File: src/rtl/pipeline_stage_decode.sv
`default_nettype none
// ============================================================================
// Module   : pipeline_stage_decode
// Purpose  : Decode stage. Holds the register file, reads operands, detects
//            load-use hazards (stalling fetch) and discards wrong-path fetch
//            results after a jump using the fetch PC toggle bit.
// Option   : PIPELINE_DECODE_WRITE_BYPASS_EN - forward a same-cycle writeback
//            into the operand read instead of stalling for it.
// Revision : 1.0 - initial release
// ============================================================================

package pipeline_decode_pkg;
   typedef struct packed {
      logic [7:0] opcode;
      logic [4:0] destinationRegister;
      logic [4:0] sourceRegister1;
      logic [4:0] sourceRegister2;
      logic       readsSource1;
      logic       readsSource2;
      logic       memoryRead;
   } instruction_t;
endpackage

module pipeline_stage_decode
   import pipeline_decode_pkg::*;
#(
   parameter int DATA_WIDTH  = 32,
   parameter int REG_COUNT   = 32,
   parameter int INSTR_WIDTH = $bits(instruction_t)
) (
   input  logic                   clock,
   input  logic                   reset,
   input  logic [DATA_WIDTH-1:0]  fetchProgramCounter,
   input  logic                   fetchChangedTimes,
   input  logic [INSTR_WIDTH-1:0] fetchInstruction,
   input  logic                   jumpEnabled,
   input  logic                   writebackEnabled,
   input  logic [4:0]             writebackRegister,
   input  logic [DATA_WIDTH-1:0]  writebackValue,
   output logic                   stallOnDecode,
   output logic                   decodeValid,
   output logic [DATA_WIDTH-1:0]  decodeProgramCounter,
   output logic [INSTR_WIDTH-1:0] decodeInstruction,
   output logic [DATA_WIDTH-1:0]  decodeOperand1,
   output logic [DATA_WIDTH-1:0]  decodeOperand2
);

   localparam logic [4:0] c_ZERO_REG = 5'd0;

   logic [DATA_WIDTH-1:0] r_regFile [REG_COUNT];
   logic                  r_primed;
   logic                  r_expectedChangedTimes;
   logic                  r_decodeValid;
   logic [DATA_WIDTH-1:0] r_decodeProgramCounter;
   instruction_t          r_decodeInstruction;
   logic [DATA_WIDTH-1:0] r_decodeOperand1;
   logic [DATA_WIDTH-1:0] r_decodeOperand2;

   instruction_t          w_fetch;
   logic                  w_live;
   logic                  w_loadUse;
   logic                  w_writeMatch1;
   logic                  w_writeMatch2;
   logic                  w_hazard;
   logic [DATA_WIDTH-1:0] w_operand1;
   logic [DATA_WIDTH-1:0] w_operand2;

   assign w_fetch = instruction_t'(fetchInstruction);

   // A fetch result counts only once primed and only on the current PC path.
   assign w_live = r_primed && (fetchChangedTimes == r_expectedChangedTimes);

   // Load in the decode register whose destination feeds the live input.
   always_comb begin
      w_loadUse = 1'b0;
      if (w_live && r_decodeValid && r_decodeInstruction.memoryRead &&
          (r_decodeInstruction.destinationRegister != c_ZERO_REG)) begin
         if (w_fetch.readsSource1 &&
             (w_fetch.sourceRegister1 == r_decodeInstruction.destinationRegister))
            w_loadUse = 1'b1;
         if (w_fetch.readsSource2 &&
             (w_fetch.sourceRegister2 == r_decodeInstruction.destinationRegister))
            w_loadUse = 1'b1;
      end
   end

   // Operand reads that collide with this cycle's register-file write.
   assign w_writeMatch1 = writebackEnabled && (writebackRegister != c_ZERO_REG) &&
                          w_fetch.readsSource1 &&
                          (w_fetch.sourceRegister1 == writebackRegister);
   assign w_writeMatch2 = writebackEnabled && (writebackRegister != c_ZERO_REG) &&
                          w_fetch.readsSource2 &&
                          (w_fetch.sourceRegister2 == writebackRegister);

`ifdef PIPELINE_DECODE_WRITE_BYPASS_EN
   assign w_hazard = w_loadUse;
`else
   // Without forwarding, wait one cycle so the write lands in the file first.
   assign w_hazard = w_loadUse || (w_live && (w_writeMatch1 || w_writeMatch2));
`endif

   // Hold fetch on a hazard, but never while a jump redirects or in reset.
   assign stallOnDecode = reset && !jumpEnabled && w_hazard;

   // Operand read; unread sources and register 0 yield zero.
   always_comb begin
      w_operand1 = '0;
      w_operand2 = '0;
      if (w_fetch.readsSource1 && (w_fetch.sourceRegister1 != c_ZERO_REG))
         w_operand1 = r_regFile[w_fetch.sourceRegister1];
      if (w_fetch.readsSource2 && (w_fetch.sourceRegister2 != c_ZERO_REG))
         w_operand2 = r_regFile[w_fetch.sourceRegister2];
`ifdef PIPELINE_DECODE_WRITE_BYPASS_EN
      if (w_writeMatch1)
         w_operand1 = writebackValue;
      if (w_writeMatch2)
         w_operand2 = writebackValue;
`endif
   end

   // Register file: writes every requested cycle, register 0 stays zero.
   always_ff @(posedge clock or negedge reset) begin
      if (!reset) begin
         for (int i = 0; i < REG_COUNT; i++)
            r_regFile[i] <= '0;
      end else if (writebackEnabled && (writebackRegister != c_ZERO_REG)) begin
         r_regFile[writebackRegister] <= writebackValue;
      end
   end

   // Decode result register and path-tracking state, jump first, then hazard.
   always_ff @(posedge clock or negedge reset) begin
      if (!reset) begin
         r_primed               <= 1'b0;
         r_expectedChangedTimes <= 1'b0;
         r_decodeValid          <= 1'b0;
         r_decodeProgramCounter <= '0;
         r_decodeInstruction    <= '0;
         r_decodeOperand1       <= '0;
         r_decodeOperand2       <= '0;
      end else begin
         r_primed <= 1'b1;
         if (!jumpEnabled && !w_hazard && w_live) begin
            r_decodeValid          <= 1'b1;
            r_decodeProgramCounter <= fetchProgramCounter;
            r_decodeInstruction    <= w_fetch;
            r_decodeOperand1       <= w_operand1;
            r_decodeOperand2       <= w_operand2;
         end else begin
            r_decodeValid          <= 1'b0;
            r_decodeProgramCounter <= '0;
            r_decodeInstruction    <= '0;
            r_decodeOperand1       <= '0;
            r_decodeOperand2       <= '0;
         end
         if (jumpEnabled)
            r_expectedChangedTimes <= ~r_expectedChangedTimes;
      end
   end

   assign decodeValid          = r_decodeValid;
   assign decodeProgramCounter = r_decodeProgramCounter;
   assign decodeInstruction    = r_decodeInstruction;
   assign decodeOperand1       = r_decodeOperand1;
   assign decodeOperand2       = r_decodeOperand2;

endmodule
`default_nettype wire

File: config.mk
export PLATFORM = ihp-sg13g2
export DESIGN_NAME = pipeline_stage_decode
export DESIGN_NICKNAME = d
export VERILOG_FILES = /design/src/rtl/pipeline_stage_decode.sv
export SDC_FILE = /design/constraint.sdc
export NUM_CORES = 2
export LEC_CHECK = 0
export BUFFER_PORTS_ARGS = -buffer_cell sg13g2_buf_2
export CELL_PAD_IN_SITES_DETAIL_PLACEMENT = 0
export CELL_PAD_IN_SITES_GLOBAL_PLACEMENT = 1
export CORE_AREA = 24 24 543 546
export CTS_CLUSTER_DIAMETER = 150
export CTS_CLUSTER_SIZE = 4
export DETAILED_ROUTE_END_ITERATION = 10
export DIE_AREA = 0 0 567 570
export GPL_ROUTABILITY_DRIVEN = 0
export GPL_TIMING_DRIVEN = 0
export HOLD_SLACK_MARGIN = 0.15
export PLACE_DENSITY_LB_ADDON = 0.15
export SETUP_SLACK_MARGIN = 0.4
export SYNTH_ARGS = -nofsm -noshare
export SYNTH_HDL_FRONTEND = slang
export SYNTH_SLANG_ARGS = --single-unit
File: constraint.sdc
create_clock -name clock -period 3.1 [get_ports clock]
set_clock_uncertainty 0.1 [all_clocks]
set_input_delay 0.465 -clock clock [delete_from_list [all_inputs] [get_ports clock]]
set_output_delay 0.465 -clock clock [all_outputs]
set_load 0.005 [all_outputs]
File: ihp-sg13g2_excerpts/config.mk
# Excerpt of ihp-sg13g2/config.mk
# The design's config.mk overrides what is set with ?=.
export DONT_USE_CELLS += \
sg13g2_lgcp_1 \
sg13g2_sighold \
sg13g2_slgcp_1 \
sg13g2_dfrbp_2
export CORE_MARGIN ?= 17.5
export PLACE_DENSITY ?= 0.65
export MIN_ROUTING_LAYER    ?= Metal2
export MAX_ROUTING_LAYER    ?= Metal5
File: ihp-sg13g2_excerpts/tech.lef
# Excerpt of ihp-sg13g2/lef/sg13g2_tech.lef
LAYER Metal2
  TYPE ROUTING ;
  DIRECTION VERTICAL ;
  PITCH 0.48 ;
  WIDTH 0.20 ;
END Metal2
LAYER Metal3
  TYPE ROUTING ;
  DIRECTION HORIZONTAL ;
  PITCH 0.42 ;
  WIDTH 0.20 ;
END Metal3
LAYER Metal4
  TYPE ROUTING ;
  DIRECTION VERTICAL ;
  PITCH 0.48 ;
  WIDTH 0.20 ;
END Metal4
LAYER Metal5
  TYPE ROUTING ;
  DIRECTION HORIZONTAL ;
  PITCH 0.42 ;
  WIDTH 0.20 ;
END Metal5
# Excerpt of ihp-sg13g2/lef/sg13g2_stdcell.lef
SITE CoreSite
  CLASS CORE ;
  SIZE 0.48 BY 3.78 ;
END CoreSite
File: ihp-sg13g2_excerpts/setRC.tcl
# Excerpt of ihp-sg13g2/setRC.tcl
# kohm/um and pF/um, for estimates until the routed wires are extracted.
set_layer_rc -layer Metal2 -resistance 2.53519E-03 -capacitance 1.69121E-04
set_layer_rc -layer Metal3 -resistance 1.54329E-03 -capacitance 1.82832E-04
set_layer_rc -layer Metal4 -resistance 6.31424E-04 -capacitance 1.66454E-04
set_layer_rc -layer Metal5 -resistance 6.84051E-04 -capacitance 8.57431E-05
set_wire_rc -signal -resistance 2.07259E-03 -capacitance 1.73072E-04
set_wire_rc -clock -resistance 2.48603E-03 -capacitance 1.44812E-04
File: ihp-sg13g2_excerpts/cells.lib
/* An excerpt, not the whole library; the values are those that the flow read. It holds, for a
   selection of cell families, the type with the most total area after synthesis. The tables are
   samples, cut to their first index points. Other cells, attributes and tables are omitted. */
/* ihp-sg13g2/lib/sg13g2_stdcell_typ_1p20V_25C.lib */
library (sg13g2_stdcell_typ_1p20V_25C) {
  delay_model : table_lookup;
  capacitive_load_unit (1,pf);
  leakage_power_unit : "1pW";
  time_unit : "1ns";
  voltage_unit : "1V";
  nom_temperature : 25;
  nom_voltage : 1.2;
  operating_conditions (sg13g2_stdcell_typ_1p20V_25C) {
    process : 1;
    temperature : 25;
    voltage : 1.2;
  }
  power_lut_template (POWER_7x7ds1) {
    variable_1 : input_transition_time;
    variable_2 : total_output_net_capacitance;
  }
  power_lut_template (passive_POWER_7x1ds1) {
    variable_1 : input_transition_time;
  }
  cell (sg13g2_buf_2) {
    area : 9.072;
    cell_leakage_power : 181.545;
    pin (X) {
      direction : "output";
      function : "A";
      max_capacitance : 0.6;
    }
    pin (A) {
      direction : "input";
      capacitance : 0.00261926;
    }
  }
  cell (sg13g2_dfrbpq_1) {
    area : 48.9888;
    cell_leakage_power : 510.516;
    pin (Q) {
      direction : "output";
      function : "IQ";
      max_capacitance : 0.3;
    }
    pin (CLK) {
      direction : "input";
      capacitance : 0.00276968;
      internal_power () {
        rise_power (passive_POWER_7x1ds1) {
          index_1 ("0.0186, 0.0966, 0.174");
          values ( \
            "0.0110468, 0.0106605, 0.0106869" \
          );
        }
      }
    }
    pin (D) {
      direction : "input";
      capacitance : 0.00141962;
    }
    pin (RESET_B) {
      direction : "input";
      capacitance : 0.00508666;
    }
    ff (IQ,IQN) {
      clear : "RESET_B'";
      clocked_on : "CLK";
      next_state : "D";
    }
  }
  cell (sg13g2_mux2_1) {
    area : 18.144;
    cell_leakage_power : 246.339;
    pin (X) {
      direction : "output";
      function : "(!S*A0)+(S*A1)";
      max_capacitance : 0.3;
      internal_power () {
        related_pin : "S";
        rise_power (POWER_7x7ds1) {
          index_1 ("0.0186, 0.0966");
          index_2 ("0.001, 0.0234");
          values ( \
            "0.00907677, 0.00945737", \
            "0.00898543, 0.00934673" \
          );
        }
      }
    }
    pin (A0) {
      direction : "input";
      capacitance : 0.00278055;
    }
    pin (A1) {
      direction : "input";
      capacitance : 0.00288461;
    }
    pin (S) {
      direction : "input";
      capacitance : 0.00505031;
    }
  }
}
-- After elaboration in Yosys (flattened, before gate mapping)
Index checks and enable logic that the tools add are counted.
- bits in registers: 1149
- input port bits: 100
- logic and storage cells: 104
- $lt $le $gt $ge: 4
- eq/ne operators: 5
- multiplexer cells: 19
- bitwise operators: 4
- reductions and logical operators: 27
- operators by type and width (operator ; number):
    bitwise mux 1024 bit ; 1
    binary-select mux 32 bit (select 5 bit) ; 2
    two-way mux 32 bit ; 10
    demux 32 bit (select 5 bit) ; 1
    two-way mux 26 bit ; 1
    == test 5 bit ; 4
    nonzero test 5 bit ; 4
    logical AND 1 bit ; 19
    greater-or-equal comparator 6 bit (second input constant) ; 3
    inverter 5 -> 6 bit ; 3
    < comparator 6 x 1 -> 1 bit (second input constant) ; 1
    two-way mux 1 bit ; 4
    logical NOT 1 bit ; 2
    logical OR 1 bit ; 2
    == test 1 bit ; 1
    inverter 1 bit ; 1

-- Longest topological paths before layout
- depth in word-level cells: 11
- gate-level depth with buffers: 11
- gate-level depth less buffers: 6

-- Worst setup path after synthesis
No wires, ideal clock.
- path type: in2reg
- start: in fetchInstruction[5]
- end: reg r_decodeOperand2[11] (netlist: decodeOperand2[11])
- setup time: 119 ps
- data arrival time: 1497 ps
- required time: 2881 ps
- path slack: 1384 ps
- cell stages on the path: 7
- buffers on the path: 3
- path through: buf_8 -> buf_4 -> buf_2 -> mux4_1 -> a221oi_1 -> nor2b_1 -> nor3_2
- word-level cells in the longest chain between the ends: 9
- elaborated cells on any way between the ends: 20
- RTL lines (element ; line ; text):
    start, declared ; 35 ; input logic [INSTR_WIDTH-1:0] fetchInstruction,
    parallel branches: the longest is 8 deep, another holds binary-select mux 32 bit (select 5 bit) ; - ;
    two-way mux 32 bit (*) ; 143 ; if (!jumpEnabled && !w_hazard && w_live) begin
    end signal, assigned ; 148 ; r_decodeOperand2 <= w_operand2;
    end, declared ; 57 ; logic [DATA_WIDTH-1:0] r_decodeOperand2;
Every way passes the cells marked *. The select of a mux whose other input is x is not followed.
A chain may end at the register's enable or synchronous reset.

-- Worst setup path after layout
Ends and elaborated chain as after synthesis.

-- The excerpt's cells in the synthesized netlist
- instances and area (cell type ; number ; area (sq um)):
    dfrbpq_1 ; 1117 ; 54720.5
    mux2_1 ; 1166 ; 21155.9
    buf_2 ; 176 ; 1596.7
    types not in the excerpt (35) ; 1776 ; 29642.4
    all cells ; 4235 ; 107115.4

==> flow_summary.yaml <==
floorplan:
  die_y_um: 570
  start_util_pct: 39.9
  die_x_um: 567
  fp.dieArea_um2: 323000
  fp.coreArea_um2: 269000
  ios: 224
  tap_cells: 0
  rows: 137
detailed_routing:
  drt_iter0_drc: 5447
  routed_via_density: 8.49
  wl_metal2_mm: 187
  drtAntennaViolNets: 0
  avgRoutedWirePerCell_um: 80.4
  vias: 46863
  drc: 0
  wl_metal4_mm: 40.3
  drt_first_pass_iters: 5
  top_layer_used: "Metal5"
  routed-wl-metal3_mm: 209
  wl_mm: 444
sta:
  drv_slew: 0
  drv_fanout: 2
  timing.final.crit_share_pct: 95.2
  relSlewSlack_pct: 63.3
  finalHoldViolCount: 0
  rsz0062_at_grt: "true"
  setup_viol: 0
  fin_crit_ns: 2.95
  worst_pin_slew_ns: 0.921
  max_freq_mhz: 339
logic_synthesis:
  synthTopCellsByCount: "mux2_1, dfrbpq_1, mux4_1"
  synth_most_common_cell: "mux2_1"
  synth.avg_cell_area_um2: 25.3
  synth_cell_type_count: 38
  syn-num-nets: 4335
  syn_area_um2: 107000
  synth_seq_cells: 1117
  synth_top_area_cell: "dfrbpq_1"
  synth_top_area_share_pct: 51.1
  synth.area.top_cells: "dfrbpq_1, mux2_1, mux4_1, buf_2, buf_8"
  yosys_most_used_dff: "dfrbpq_1"
  yosys_warnings: 1
  synth_seq_area_share_pct: 51.1
  synthCells: 4235
placed_design:
  port_buffers: 179
  dp_hpwl_mm: 342
  dp.cells: 5028
final_layout:
  area_growth_pct: 24.2
  utilization_pct: 49.5
  instances_no_fill: 5522
  fillers: 14066
  layout-drive-gt1-share_pct: 19.1
  num-nets-final: 5570
power_and_ir_drop:
  seq_power_share_pct: 43.4
  power_frac_clock_pct: 45.8
  peakVddDrop_mv: 5.55
  p_int_mw: 44.9
  power.switching_mw: 11.0
  power.leakage_nw: 9730
  power_mw: 55.9
  pwr-share-comb_pct: 10.8
  sw_frac_of_total_pct: 19.6
  pwr_density_cell_nw_per_um2: 420
setup_path:
  worstPathCellList: "buf_8 > buf_4 > buf_1 > buf_8 > buf_2 > buf_4 > buf_2 > mux4_1 > a22oi_1 > and3_1 > nor3_2"
  crit_family: "buffers and inverters"
  critical_path_class: "input pin to register"
  worstPathArrival_ns: 3.10
  required_ns: 3.25
  crit_slowest_cell: "buf_2"
  start_kind: "input pin"
  cp-end-kind: "register"
  path_buf_inv: 7
  crit_fanout: 8
  worst_path_largest_cell_delay_ns: 0.47
global_route:
  grt.total_usage_pct: 17.1
  overflow: 0
  antenna_found_initial: 13
  grt_max_degree: 17
  grt_pass1_wl_mm: 558
  grt_pass1_vias: 45596
run_status:
  violations: "max-fanout violations"
  status: "finished, violations left"
clock_tree:
  cts_setup_buffers: 0
  root_buffer: "buf_16"
  clock-sinks: 1117
  cts_buffers: 361
  cts.path.max_buffers: 4
  clkTransAtPathRegs_ns: 0.02
  ctsHtreeMaxLevel: 6
  worstSkewPairLatency_ns: 0.45
  cts_tree: "built"
min_path:
  hold_path.class: "register to register"
run:
  drv_cap: 0
==> sequential cells by signal (all words and copies together) (netlist names) <==
| signal | flops |
|---|---|
| r_regFile | 992 |
| decodeOperand1 | 32 |
| decodeOperand2 | 32 |
| decodeProgramCounter | 32 |
| decodeInstruction | 26 |
| decodeValid | 1 |
| r_expectedChangedTimes | 1 |
| r_primed | 1 |
==> power by group through the flow <==
stage / Combinational [mW] / Clock, mW / Sequential (mW)
after floorplan: 3.83 / 0 / 23.8
after CTS: 5.91 / 25.4 / 24.1
after detailed placement: 5.82 / 0 / 24.2
after global routing: 6.28 / 26.1 / 24.4
after global placement: 5.43 / 0 / 25.3
final: 6.04 / 25.6 / 24.2
==> final cells by class <==
cell class,count,area [um^2],area share [%]
Sequential cell,1117,54700,41.1
Antenna cell,12,65.3,0.0491
Buffer,515,6000,4.51
Multi-Input combinational cell,2596,46400,34.9
Clock inverter,2,12.7,0.00954
Timing Repair Buffer,872,7650,5.75
Clock buffer,401,18200,13.7
Tie cell,1,7.26,0.00545
Inverter,6,34.5,0.0259
==> layer usage <==
layer	track usage, %	up-vias
Metal1	-	19755
Metal2	36.0	23926
Metal3	29.4	2910
Metal4	2.99	272
Metal5	0.949	-
==> through the flow <==
step / hold slack (ns) / cell area (um^2) / worst slack, ns / TNS, ns
5_1_grt: 0.157 / 133000 / 0.307 / 0
2_1_floorplan: 0.163 / 107000 / 1.38 / 0
4_1_cts: 0.151 / 133000 / 0.402 / 0
6_report: 0.186 / 133000 / 0.147 / 0
3_5_place_dp: 0.182 / 113000 / -1.88 / -70.29
3_3_place_gp: 0.179 / 109000 / -12.32 / -
==> logic make-up (layout without fill, tap and decap cells) <==
logic type / count (synthesis) / after routing / synth area share (%)
mux: 1551 / 1551 / 33.4
flops: 1117 / 1117 / 51.1
simple gates: 576 / 576 / 4.97
buf+inv: 521 / 1796 / 5.61
xor+xnor: 22 / 22 / 0.298
compound gates: 447 / 447 / 4.58
other cells: 1 / 13 / 0.00678
==> what timing repair did <==
item | CTS | global route
gates resized for setup | 102 | 19
endpoints found under the setup margin | 68 | 25
cloned | 0 | 0
hold buffers | 79 | 0
pin swaps | 1 | 0
endpoints found under the hold margin | 125 | 0
==> placed cells by master, fill, tap and decap left out, types with 2 or more instances in the layout <==
cell,netlist,layout
buf_8,62,63
buf_16,5,406
nor4_1,11,11
or4_1,17,17
xor2_1,18,18
mux4_1,385,385
nand2_1,34,34
nand4_1,3,3
or2_1,8,8
nand2b_1,90,90
nand3_1,19,19
inv_1,5,6
o21ai_1,160,160
antennanp,0,12
nor3_1,49,47
xnor2_1,4,4
a21o_1,49,49
nor3_2,24,26
nor2_1,141,141
a221oi_1,96,96
a22oi_1,82,82
and2_1,75,75
buf_4,99,120
and3_1,21,21
nor4_2,2,2
buf_2,176,429
a21oi_1,60,60
nor2b_1,74,74
mux2_1,1166,1166
buf_1,173,691
inv_2,1,2
nand3b_1,3,3
dfrbpq_1,1117,1117
dlygate4sd3_1,0,79
==> worst paths after layout <==
check,start,endpoint,slack (ns),cells past startpoint
max,fetchInstruction[5],decodeOperand2[11]$_DFF_PN0_,0.15,11
min,r_expectedChangedTimes$_DFFE_PN0P_,r_expectedChangedTimes$_DFFE_PN0P_,0.19,1
max reg2reg,decodeInstruction[17]$_DFF_PN0_,decodeOperand2[28]$_DFF_PN0_,0.78,10
min reg2reg,r_expectedChangedTimes$_DFFE_PN0P_,r_expectedChangedTimes$_DFFE_PN0P_,0.19,1
max in group asynchronous,reset,r_regFile[249]$_DFFE_PN0P_,1.06,7
min in group asynchronous,reset,r_regFile[657]$_DFFE_PN0P_,0.75,3
==> worst register-to-register path, stage by stage, from the launching register on <==
cell and delay, ns:
dfrbpq_1 0.23, xor2_1 0.12, nor4_1 0.18, nand3_1 0.11, a21o_1 0.13, buf_4 0.09, nand4_1 0.06, buf_4 0.14
buf_8 0.11, buf_1 0.49, nor2b_1 0.35
Note: power is estimated with default switching activity, not from simulation.
